**src/rtl/alu_result_display.sv**
```systemverilog
// alu_result_display: output stage of the ALU mini-project.
// Holds the adder result {ovf, sign, mag[1:0]}, keeps a saturating overflow
// count and scans a 2-digit active-low 7-segment display, blinking it while
// the held result is an overflow.
module alu_result_display #(
    parameter int REFRESH_DIV = 50000,
    parameter int BLINK_DIV   = 25
) (
    input  logic       clk,
    input  logic       rst,
    input  logic       res_valid,
    input  logic [3:0] res_in,
    input  logic       clr,
    output logic [3:0] res_q,
    output logic [3:0] ovf_count,
    output logic [1:0] an,
    output logic [6:0] seg
);

    localparam int DW = (REFRESH_DIV > 1) ? $clog2(REFRESH_DIV) : 1;
    localparam int BW = (BLINK_DIV > 1) ? $clog2(BLINK_DIV) : 1;

    localparam logic [DW-1:0] DWELL_LAST = DW'(REFRESH_DIV - 1);
    localparam logic [BW-1:0] BLINK_LAST = BW'(BLINK_DIV - 1);

    // Glyphs in {g,f,e,d,c,b,a} order, active-low.
    localparam logic [6:0] GLYPH_0     = 7'b1000000;
    localparam logic [6:0] GLYPH_1     = 7'b1111001;
    localparam logic [6:0] GLYPH_2     = 7'b0100100;
    localparam logic [6:0] GLYPH_3     = 7'b0110000;
    localparam logic [6:0] GLYPH_E     = 7'b0000110;
    localparam logic [6:0] GLYPH_DASH  = 7'b0111111;
    localparam logic [6:0] GLYPH_BLANK = 7'b1111111;

    typedef enum logic [1:0] {
        ST_MAG,
        ST_BLANK1,
        ST_SGN,
        ST_BLANK2
    } state_t;

    state_t        state_q, state_d;
    logic [DW-1:0] dwell_q, dwell_d;
    logic [BW-1:0] blink_cnt_q, blink_cnt_d;
    logic          blink_on_q, blink_on_d;
    logic [3:0]    held_q, held_d;
    logic [3:0]    ovf_cnt_q, ovf_cnt_d;
    logic [1:0]    an_q, an_d;
    logic [6:0]    seg_q, seg_d;

    logic          scan_wrap;
    logic          capture_ovf;
    logic [6:0]    mag_glyph;

    assign scan_wrap   = (state_q == ST_BLANK2);
    assign capture_ovf = res_valid && !clr && res_in[3];

    // State, counters, held result and registered display outputs.
    always_ff @(posedge clk) begin
        if (rst) begin
            state_q     <= ST_MAG;
            dwell_q     <= '0;
            blink_cnt_q <= '0;
            blink_on_q  <= 1'b1;
            held_q      <= '0;
            ovf_cnt_q   <= '0;
            an_q        <= 2'b11;
            seg_q       <= GLYPH_BLANK;
        end else begin
            state_q     <= state_d;
            dwell_q     <= dwell_d;
            blink_cnt_q <= blink_cnt_d;
            blink_on_q  <= blink_on_d;
            held_q      <= held_d;
            ovf_cnt_q   <= ovf_cnt_d;
            an_q        <= an_d;
            seg_q       <= seg_d;
        end
    end

    // Scan FSM: each digit dwells REFRESH_DIV cycles, separated by 1-cycle blanks.
    always_comb begin
        state_d = state_q;
        dwell_d = dwell_q;
        case (state_q)
            ST_MAG: begin
                if (dwell_q == DWELL_LAST) begin
                    dwell_d = '0;
                    state_d = ST_BLANK1;
                end else begin
                    dwell_d = dwell_q + DW'(1);
                end
            end
            ST_BLANK1: state_d = ST_SGN;
            ST_SGN: begin
                if (dwell_q == DWELL_LAST) begin
                    dwell_d = '0;
                    state_d = ST_BLANK2;
                end else begin
                    dwell_d = dwell_q + DW'(1);
                end
            end
            ST_BLANK2: state_d = ST_MAG;
            default:   state_d = ST_MAG;
        endcase
    end

    // Blink phase: toggles every BLINK_DIV scans; a fresh overflow restarts it ON.
    always_comb begin
        blink_cnt_d = blink_cnt_q;
        blink_on_d  = blink_on_q;
        if (capture_ovf) begin
            blink_cnt_d = '0;
            blink_on_d  = 1'b1;
        end else if (scan_wrap) begin
            if (blink_cnt_q == BLINK_LAST) begin
                blink_cnt_d = '0;
                blink_on_d  = !blink_on_q;
            end else begin
                blink_cnt_d = blink_cnt_q + BW'(1);
            end
        end
    end

    // Result capture and saturating overflow count; clr wins over res_valid.
    always_comb begin
        held_d    = held_q;
        ovf_cnt_d = ovf_cnt_q;
        if (clr) begin
            held_d    = '0;
            ovf_cnt_d = '0;
        end else if (res_valid) begin
            held_d = res_in;
            if (res_in[3] && (ovf_cnt_q != 4'hF)) begin
                ovf_cnt_d = ovf_cnt_q + 4'd1;
            end
        end
    end

    // Magnitude to glyph lookup.
    always_comb begin
        mag_glyph = GLYPH_0;
        case (held_q[1:0])
            2'd0: mag_glyph = GLYPH_0;
            2'd1: mag_glyph = GLYPH_1;
            2'd2: mag_glyph = GLYPH_2;
            2'd3: mag_glyph = GLYPH_3;
            default: mag_glyph = GLYPH_0;
        endcase
    end

    // Digit enables and segments for the state being scanned right now.
    always_comb begin
        an_d  = 2'b11;
        seg_d = GLYPH_BLANK;
        case (state_q)
            ST_MAG: begin
                an_d  = 2'b10;
                seg_d = held_q[3] ? GLYPH_E : mag_glyph;
            end
            ST_SGN: begin
                an_d = 2'b01;
                // Negative zero shows no minus sign.
                if (!held_q[3] && held_q[2] && (held_q[1:0] != 2'd0)) begin
                    seg_d = GLYPH_DASH;
                end
            end
            default: begin
                an_d  = 2'b11;
                seg_d = GLYPH_BLANK;
            end
        endcase
        if (held_q[3] && !blink_on_q) begin
            an_d  = 2'b11;
            seg_d = GLYPH_BLANK;
        end
    end

    assign res_q     = held_q;
    assign ovf_count = ovf_cnt_q;
    assign an        = an_q;
    assign seg       = seg_q;

endmodule

```
**config.mk**
```make
export PLATFORM = ihp-sg13g2
export DESIGN_NAME = alu_result_display
export DESIGN_NICKNAME = d
export VERILOG_FILES = /design/src/rtl/alu_result_display.sv
export SDC_FILE = /design/constraint.sdc
export NUM_CORES = 1
export LEC_CHECK = 0
export CORE_MARGIN = 24
export CORE_UTILIZATION = 54
export CTS_CLUSTER_DIAMETER = 40
export CTS_CLUSTER_SIZE = 7
export DETAILED_ROUTE_END_ITERATION = 8
export DONT_BUFFER_PORTS = 1
export PLACE_DENSITY = 0.73
export SETUP_SLACK_MARGIN = 0.15
export SLEW_MARGIN = 10
export SYNTH_ARGS = -nofsm -noshare
export SYNTH_HDL_FRONTEND = slang
export SYNTH_SLANG_ARGS = --single-unit
export TNS_END_PERCENT = 5
```
**constraint.sdc**
```tcl
create_clock -name clk -period 3.3 [get_ports clk]
set_clock_uncertainty 0.05 [all_clocks]
set_input_delay 0.495 -clock clk [delete_from_list [all_inputs] [get_ports clk]]
set_output_delay 0.495 -clock clk [all_outputs]
set_load 0.005 [all_outputs]
```
==> flow_metrics.tcl, run 1 <==
set metrics [dict create \
    cts_buffers 9 \
    r2r_cells 4 \
    drv_fanout 0 \
    initial_core_util_pct 57.9 \
    post-route-util_pct 62.9 \
    hold_viol 0 \
    cts-root-buf "buf_4" \
    yosys_warnings 1 \
    routabilityCongestion 0.473 \
    vias 1407 \
    fin_crit_sh_pct 40.5 \
    power_mw 0.883 \
    insertedDiodeCount 0 \
    rows 20 \
    h-tree-depth 3 \
    wl_um 5190 \
    place_area_um2 3700 \
    fillerInstances 334 \
    die_height_um 129 \
    synth_cell_types 32 \
    dieWidth_um 129 \
    leakagePower_nw 151 \
    cts_setup_buffers 0 \
    clock_latency_ps 220 \
    worstPathMaxFanout 8 \
    antenna_found_initial 0 \
    dp_hpwl_um 4080 \
    dieArea_um2 16600 \
    startpoint_type "flop" \
    portBuffers 0 \
    crit_path_end_kind "flop" \
    syn2layout_area_growth_pct 8.58 \
    grt_max_degree 21 \
    grt_usage_pct 4.71 \
    ant_nets 0 \
    finalNonFillerCells 238 \
    fin_nets 248 \
    synth-seq-cells 40 \
    rsz0062_at_grt "no" \
    drt-wirelength-per-cell_um 21.8 \
    relSlewSlack_pct 86.8 \
    fin_area_um2 3830 \
    timing.fmax_ghz 0.748 \
    synthFlopType "dfrbpq_1" \
    cap_violations 0 \
    drc 0 \
    drive_gt1_share_pct 6.72 \
    overflow 0 \
    ir_worst_vdd_uv 3690 \
    postSynthAreaPerCell_um2 17.8 \
    clk_pin_slew_ps 40 \
    fp.coreArea_um2 6100 \
    min_period_ps 1340 \
    hp-class "in -> reg" \
    max_slew.worst_pin.slew_ps 330 \
    slew_violations 0 \
    holdBufCountCts 0 \
    clk_path_buf_depth 2 \
    grt_pass1_vias 1426 \
    power_density_nw_per_um2 230 \
    ys_seq_area_share_pct 55.5 \
    num_io_pins 25 \
    required_ps 3340 \
    setup_tns_ps 0 \
    setup_viol 0 \
    vias_per_cell 5.91 \
    cts_resized 0 \
    nWellTaps 0 \
    firstDrtPassIters 4 \
    cts_tree "done" \
    drt_first_iter_violations 71 \
    hold_depth 1 \
    path_class "reg -> reg" \
    status "completed" \
    clkSinkCount 40 \
    cp.arrival_ps 1370 \
    syn_inst 198 \
    synth_area_um2 3530 \
    grt_pass1_wl_um 8490 \
    placedCellCount 229 \
]
-- power breakdown --
| part | total, mW | switching (mW) | internal (mW) |
|---|---|---|---|
| registers | 0.663 | 0.00445 | 0.658 |
| logic | 0.0215 | 0.0140 | 0.00755 |
| clock network | 0.199 | 0.0989 | 0.0997 |
-- synth_stat cells (6+ instances only) --
cell | number | area, um^2
nor3_1 | 7 | 63.5
nand4_1 | 8 | 87.1
nand2_1 | 14 | 102
nand2b_1 | 7 | 63.5
nor2_1 | 17 | 123
a21oi_1 | 13 | 118
o21ai_1 | 11 | 99.8
inv_1 | 9 | 49.0
xnor2_1 | 10 | 145
nand3_1 | 6 | 54.4
buf_1 | 8 | 58.1
dfrbpq_1 | 40 | 1960
-- final cells by class --
| class | count | area, um^2 | area share, % |
|---|---|---|---|
| multi-input combinational | 136 | 1380 | 35.9 |
| timing repair buffer | 3 | 21.8 | 0.568 |
| clock buffer | 9 | 131 | 3.41 |
| tie | 40 | 290 | 7.57 |
| sequential | 40 | 1960 | 51.1 |
| inverter | 10 | 56.2 | 1.47 |
-- sequential cells by signal, indices dropped and copies added, names as in the netlist --
signal,cells
an,2
blink_cnt_q,5
blink_on_q,1
dwell_q,16
ovf_count,4
res_q,4
seg,6
state_q,2
-- kinds of logic after synthesis --
| kind of cell | synth area share (%) |
|---|---|
| flops | 55.5 |
| simple gates | 25.1 |
| xor+xnor | 6.17 |
| buf+inv | 5.34 |
| compound gates | 7.71 |
| other cells | 0.206 |
-- through the flow --
stage	setup slack (ps)	hold slack, ps
finish	1960	271
floorplan	2060	236
global placement	2090	252
detailed placement	1990	266
CTS	1980	269
global route	1890	249
-- cell usage in the layout, fill, tap and decap left out --
master,count
nand2_1,14
inv_1,9
nand3_1,6
nor3_1,7
and3_1,1
xnor2_1,10
nor2_1,17
dfrbpq_1,40
nand2b_1,7
nor2b_1,5
nor4_1,5
or3_1,2
or4_2,1
tiehi,40
nand4_1,8
o21ai_1,11
and4_1,2
nand3b_1,2
a221oi_1,3
buf_1,3
inv_2,1
and4_2,1
and2_1,5
or4_1,2
xor2_1,5
nor2b_2,1
or3_2,3
buf_4,9
a22oi_1,1
or2_1,4
a21oi_1,13
-- critical path, cell delays in order (launching register included) --
cell and delay [ps]:
dfrbpq_1 210, nand3b_1 290, or4_1 360, or3_1 160
a221oi_1 130
-- worst paths after layout --
kind	startpoint	endpoint	slack, ps
setup / recovery	state_q[0]	dwell_q[9]	1960
hold / removal	rst	dwell_q[3]	270
setup reg to reg	state_q[0]	dwell_q[9]	1960
hold reg to reg	dwell_q[0]	dwell_q[0]	280
-- per-layer routing --
metal / part of all wire [%] / vias up / wire, um / GRT usage, %
Metal1: - / 756 / - / -
Metal2: 58 / 629 / 3010 / 12.9
Metal3: 39 / 22 / 2050 / 6.63
Metal4: 2.6 / 0 / 135 / 0
Metal5: 0 / - / 0 / 0
No activity file was read; power rests on OpenSTA's default activity.
==> run 2, diff against run 1 <==
- ABC_AREA: not set -> 1
- PLACE_DENSITY: 0.73 -> 0.76
- clock period: 3.3 -> 1.1 ns (I/O delays scaled with it)
==> flow_metrics.tcl, run 2 <==
set metrics [dict create \
    status "complete, but fails checks" \
    violations "hold timing, setup timing" \
    post-route-util_pct 69.9 \
    syn_inst 195 \
    h-tree-depth 3 \
    power_density_nw_per_um2 684 \
    vias_per_cell 5.10 \
    yosysTopAreaCell "dfrbpq_1" \
    synthFlopType "dfrbpq_1" \
    ant_nets 0 \
    p_int_mw 2.30 \
    insertedDiodeCount 0 \
    portBuffers 0 \
    rows 19 \
    synthTopCellsByArea "dfrbpq_1, nor2_1, nor3_1" \
    fp.coreArea_um2 5550 \
    nWellTaps 0 \
    required_ps 1140 \
    postSynthAreaPerCell_um2 16.6 \
    rsz0062_at_grt "yes" \
    synth_cell_types 23 \
    fillerInstances 277 \
    post-synth-top-count-cell "dfrbpq_1" \
    dieArea_um2 15700 \
    holdBufCountCts 1 \
    worstPathMaxFanout 5 \
    drv_fanout 0 \
    routabilityCongestion 0.499 \
    leakagePower_nw 116 \
    ys_seq_area_share_pct 60.6 \
    fin_crit_sh_pct 104 \
    clkSinkCount 40 \
    firstDrtPassIters 4 \
    cp.arrival_ps 1190 \
    overflow 0 \
    grt_usage_pct 4.49 \
    final_common_cell "tiehi" \
    clock_latency_ps 220 \
    drc 0 \
    relSlewSlack_pct 92.7 \
    clk_pin_slew_ps 40 \
    antenna_found_initial 0 \
    cts_tree "done" \
    grt_pass1_wl_um 7980 \
    synth_area_um2 3230 \
    ys_top_cells_by_count "dfrbpq_1, inv_1, nor2_1" \
    cap_violations 0 \
    hold_viol 11 \
    vias 1341 \
    pwr-share-comb_pct 2.6 \
    largest_register_ffs 16 \
    top_register "dwell_q" \
    power_mw 2.65 \
    dp_hpwl_um 3770 \
    grt_pass1_vias 1404 \
    whs_ps -45.0 \
    clk_path_buf_depth 2 \
    die_height_um 125 \
    grt_max_degree 17 \
    yosys_warnings 1 \
    placedCellCount 252 \
    p_sw_mw 0.353 \
    cts_buffers 9 \
    drt_first_iter_violations 68 \
    drt-wirelength-per-cell_um 18.3 \
    syn2layout_area_growth_pct 19.9 \
    crit_path_end_kind "flop" \
    synth_top_area_share_pct 60.6 \
    path_class "reg -> reg" \
    initial_core_util_pct 58.3 \
    finalNonFillerCells 263 \
    cts-root-buf "buf_4" \
    ir_worst_vdd_uv 4230 \
    dieWidth_um 125 \
    setup_slack_ps -48.7 \
    power_frac_clock_pct 22.3 \
    r2r_cells 8 \
    slew_violations 0 \
    p_sw_share_pct 13.3 \
    wl_um 4800 \
    drive_gt1_share_pct 15.2 \
    num_io_pins 25 \
    seqPwrFrac_pct 75.1 \
    startpoint_type "flop" \
    setup_viol 4 \
    fin_nets 273 \
    max_slew.worst_pin.slew_ps 183 \
    min_period_ps 1150 \
    synth-seq-cells 40 \
    final_cell_mix "tiehi, dfrbpq_1, inv_1" \
    hold_depth 1 \
    timing.fmax_ghz 0.871 \
    hp-class "in -> reg" \
]
-- run 2: cell type report --
type | instances | area, um^2 | area share (%)
clock buffer | 9 | 131 | 3.37
inverter | 30 | 172 | 4.45
multi-input combinational | 122 | 1130 | 29.2
sequential | 40 | 1970 | 50.8
tie | 40 | 290 | 7.49
timing repair buffer | 22 | 181 | 4.68
-- run 2: power by group through the flow --
stage	clock, mW	sequential (mW)	combinational (mW)
global route	0.679	1.99	0.0809
finish	0.592	1.99	0.0690
CTS	0.612	1.99	0.0673
global placement	0	2.01	0.0636
detailed placement	0	2.01	0.0639
floorplan	0	2.01	0.0523
-- run 2: per-layer routing --
layer   track usage (%)  wire, um  share of wire [%]
Metal5                0         0                  0
Metal4                0        21               0.44
Metal3             8.17      2350                 49
Metal2             9.98      2440                 51
-- run 2: cell families (layout without fill, tap and decap cells) --
kind of cell              count (synthesis)  after routing  share of synthesized area (%)
AOI/OAI and AO/OA                        30             30                           9.15
other                                     1             40                          0.224
buffers and inverters                    32             61                           5.67
xor gates and xnor gates                  1              1                          0.449
and+or+nand+nor                          91             91                           23.9
DFF                                      40             40                           60.6
-- run 2: final timing paths --
| check | start | to | slack [ps] |
|---|---|---|---|
| setup / recovery | dwell_q[3] | dwell_q[13] | -50 |
| hold / removal | rst | dwell_q[13] | -50 |
| setup reg to reg | dwell_q[3] | dwell_q[13] | -50 |
| hold reg to reg | ovf_count[1] | ovf_count[1] | 250 |
-- run 2: stage by stage --
step | worst slack, ps | cell area [um^2] | setup TNS (ps)
after floorplan | -18.9 | 3520 | -48.1
after global placement | 24.5 | 3650 | 0
after detailed placement | -12.9 | 3650 | -36.5
after CTS | -21.4 | 3820 | -61.5
after global routing | -180 | 3880 | -772
final | -48.7 | 3880 | -140
-- run 2: critical path, cell delays in order (launching register included) --
cell	delay, ps
dfrbpq_1	190
nand3_1	100
nor2_2	70
nand4_1	160
nor3_2	200
nand2_2	90
inv_1	70
nor2_1	50
nor3_2	60
-- run 2: what timing repair did --
| action | 4_1_cts | 5_1_grt |
|---|---|---|
| gates cloned | 0 | 0 |
| hold endpoints to repair | 12 | 11 |
| pin swaps | 1 | 3 |
| setup buffers | 0 | 1 |
| setup endpoints to repair | 15 | 22 |
| resized for setup | 5 | 17 |
==> run 3, diff against run 2 <==
- ABC_AREA: 1 -> 0
- PLACE_DENSITY: 0.76 -> 0.75
- SETUP_SLACK_MARGIN: 0.15 -> 0.2
==> flow_metrics.tcl, run 3 (synthesis results as in run 1) <==
set metrics [dict create \
    relSlewSlack_pct 91.3 \
    power_mw 2.78 \
    setup_slack_ps -7.58 \
    rows 20 \
    fp.coreArea_um2 6100 \
    fin_crit_sh_pct 101 \
    required_ps 1140 \
    p_sw_share_pct 14.1 \
    initial_core_util_pct 57.9 \
    top_register "dwell_q" \
    ir_worst_vdd_uv 6160 \
    post-route-util_pct 70.7 \
    firstDrtPassIters 4 \
    seqCellArea_um2 1970 \
    timing.fmax_ghz 0.903 \
    setup_tns_ps -7.58 \
    placedCellCount 253 \
    vias 1508 \
    r2r_cells 4 \
    power_density_nw_per_um2 644 \
    insertedDiodeCount 0 \
    power_frac_clock_pct 25.3 \
    holdPathEnd "dwell_q[3]" \
    p_sw_mw 0.392 \
    ant_nets 0 \
    syn2layout_area_growth_pct 22.1 \
    final_cell_mix "tiehi, dfrbpq_1, buf_1" \
    die_height_um 129 \
    status "complete, but fails checks" \
    drive_gt1_share_pct 14.0 \
    reg2reg_slack_ps -8 \
    crit_buf_inv 0 \
    h-tree-depth 3 \
    setup_viol 1 \
    largest_register_ffs 16 \
    drt_first_iter_violations 49 \
    startpoint_type "flop" \
    grt_pass1_vias 1547 \
    clock_latency_ps 230 \
    pwr-share-comb_pct 3.0 \
    pre_cts_ws_ps -15.4 \
    path_class "reg -> reg" \
    cp_slowest_cell "or4_1" \
    fin_nets 282 \
    worstPathMaxFanout 6 \
    grt_usage_pct 5.05 \
    clkSinkCount 40 \
    critical-path-top-delay-family "simple AND/OR/NAND/NOR gates" \
    hold_depth 1 \
    grt_pass1_wl_um 9220 \
    grt_max_degree 21 \
    crit_path_end_kind "flop" \
    max_slew.worst_pin.slew_ps 218 \
    whs_ps -59.4 \
    drt-wirelength-per-cell_um 20.2 \
    cpPeakStageDelay_ps 280 \
    place_area_um2 3880 \
    cp.arrival_ps 1150 \
    routabilityCongestion 0.462 \
    dieWidth_um 129 \
    rsz0062_at_grt "yes" \
    vias_per_cell 5.41 \
    portBuffers 0 \
    clk_pin_slew_ps 40 \
    p_int_mw 2.38 \
    leakagePower_nw 131 \
    hold_viol 16 \
    cts_tree "done" \
    overflow 0 \
    multi_input_area_um2 1450 \
    min_period_ps 1110 \
    slew_violations 0 \
    dieArea_um2 16600 \
    drv_fanout 0 \
    r2r-start "state_q[0]" \
    min_from "rst" \
    nWellTaps 0 \
    num_io_pins 25 \
    dp_hpwl_um 4030 \
    cap_violations 0 \
    cts-root-buf "buf_4" \
    wl_um 5640 \
    clk_path_buf_depth 2 \
    final_common_cell "tiehi" \
    violations "hold timing, setup timing" \
    finalNonFillerCells 279 \
    fin_area_um2 4310 \
    cp_cell_sequence "nand3b_1, or4_1, or3_1, a221oi_1" \
    rr_endpoint "dwell_q[9]" \
    hp-class "in -> reg" \
    drc 0 \
    fillerInstances 293 \
    cts_buffers 9 \
    antenna_found_initial 0 \
    seqPwrFrac_pct 71.6 \
]
run 3: cell count changes in the layout (fill, tap and decap cells not counted), moves of 5 or more:
cell,delta
nand4_1,+5
xnor2_1,+10
nor3_1,-13
nand2_2,-5
dlygate4sd3_1,+5
buf_1,+15
nor2_2,-5
nand2b_1,+6
inv_1,-18
nor2_1,-7
run 3: cell type report:
class,count,share of cell area [%]
Multi-Input combinational cell,136,33.7
Timing Repair Buffer,37,8.42
Tie cell,40,6.73
Clock buffer,16,4.21
Sequential cell,40,45.7
Inverter,10,1.30
run 3: layer usage:
| layer | GRT usage (%) | vias up | wire, um |
|---|---|---|---|
| Metal5 | 0 | - | 0 |
| Metal4 | 0 | 0 | 66 |
| Metal3 | 7.53 | 21 | 2330 |
| Metal2 | 13.4 | 658 | 3250 |
| Metal1 | - | 829 | - |
run 3: worst max path at each step:
stage                     slack, ps  depth (start not counted)        from     endpoint
final                            -8                          4  state_q[0]   dwell_q[9]
after CTS                      -0.5                          4  dwell_q[3]   dwell_q[9]
after global placement          -10                          5  dwell_q[6]   state_q[0]
after global routing            -60                          6  dwell_q[3]  dwell_q[14]
after floorplan                 -50                          7  state_q[0]   dwell_q[9]
after detailed placement        -20                          5  dwell_q[6]   dwell_q[9]
run 3: power by group through the flow:
stage                     Sequential, mW  Clock (mW)  Combinational [mW]
after floorplan                     2.01           0              0.0643
after global placement              2.01           0              0.0661
after detailed placement            2.01           0              0.0667
after CTS                           1.99       0.722              0.0787
after global routing                1.99       0.785              0.0952
final                               1.99       0.703              0.0844
run 3: worst reg2reg max path, stage by stage (launching register included):
cell	delay, ps
dfrbpq_2	190
nand3b_1	170
or4_1	280
or3_1	150
a221oi_1	130
run 3: repair_timing:
item                       CTS  global route
setup buffers                3             2
setup endpoints to repair   23            25
hold buffers                 4             1
pin swaps                   23            16
resized for setup           16             9
hold endpoints to repair    19            18
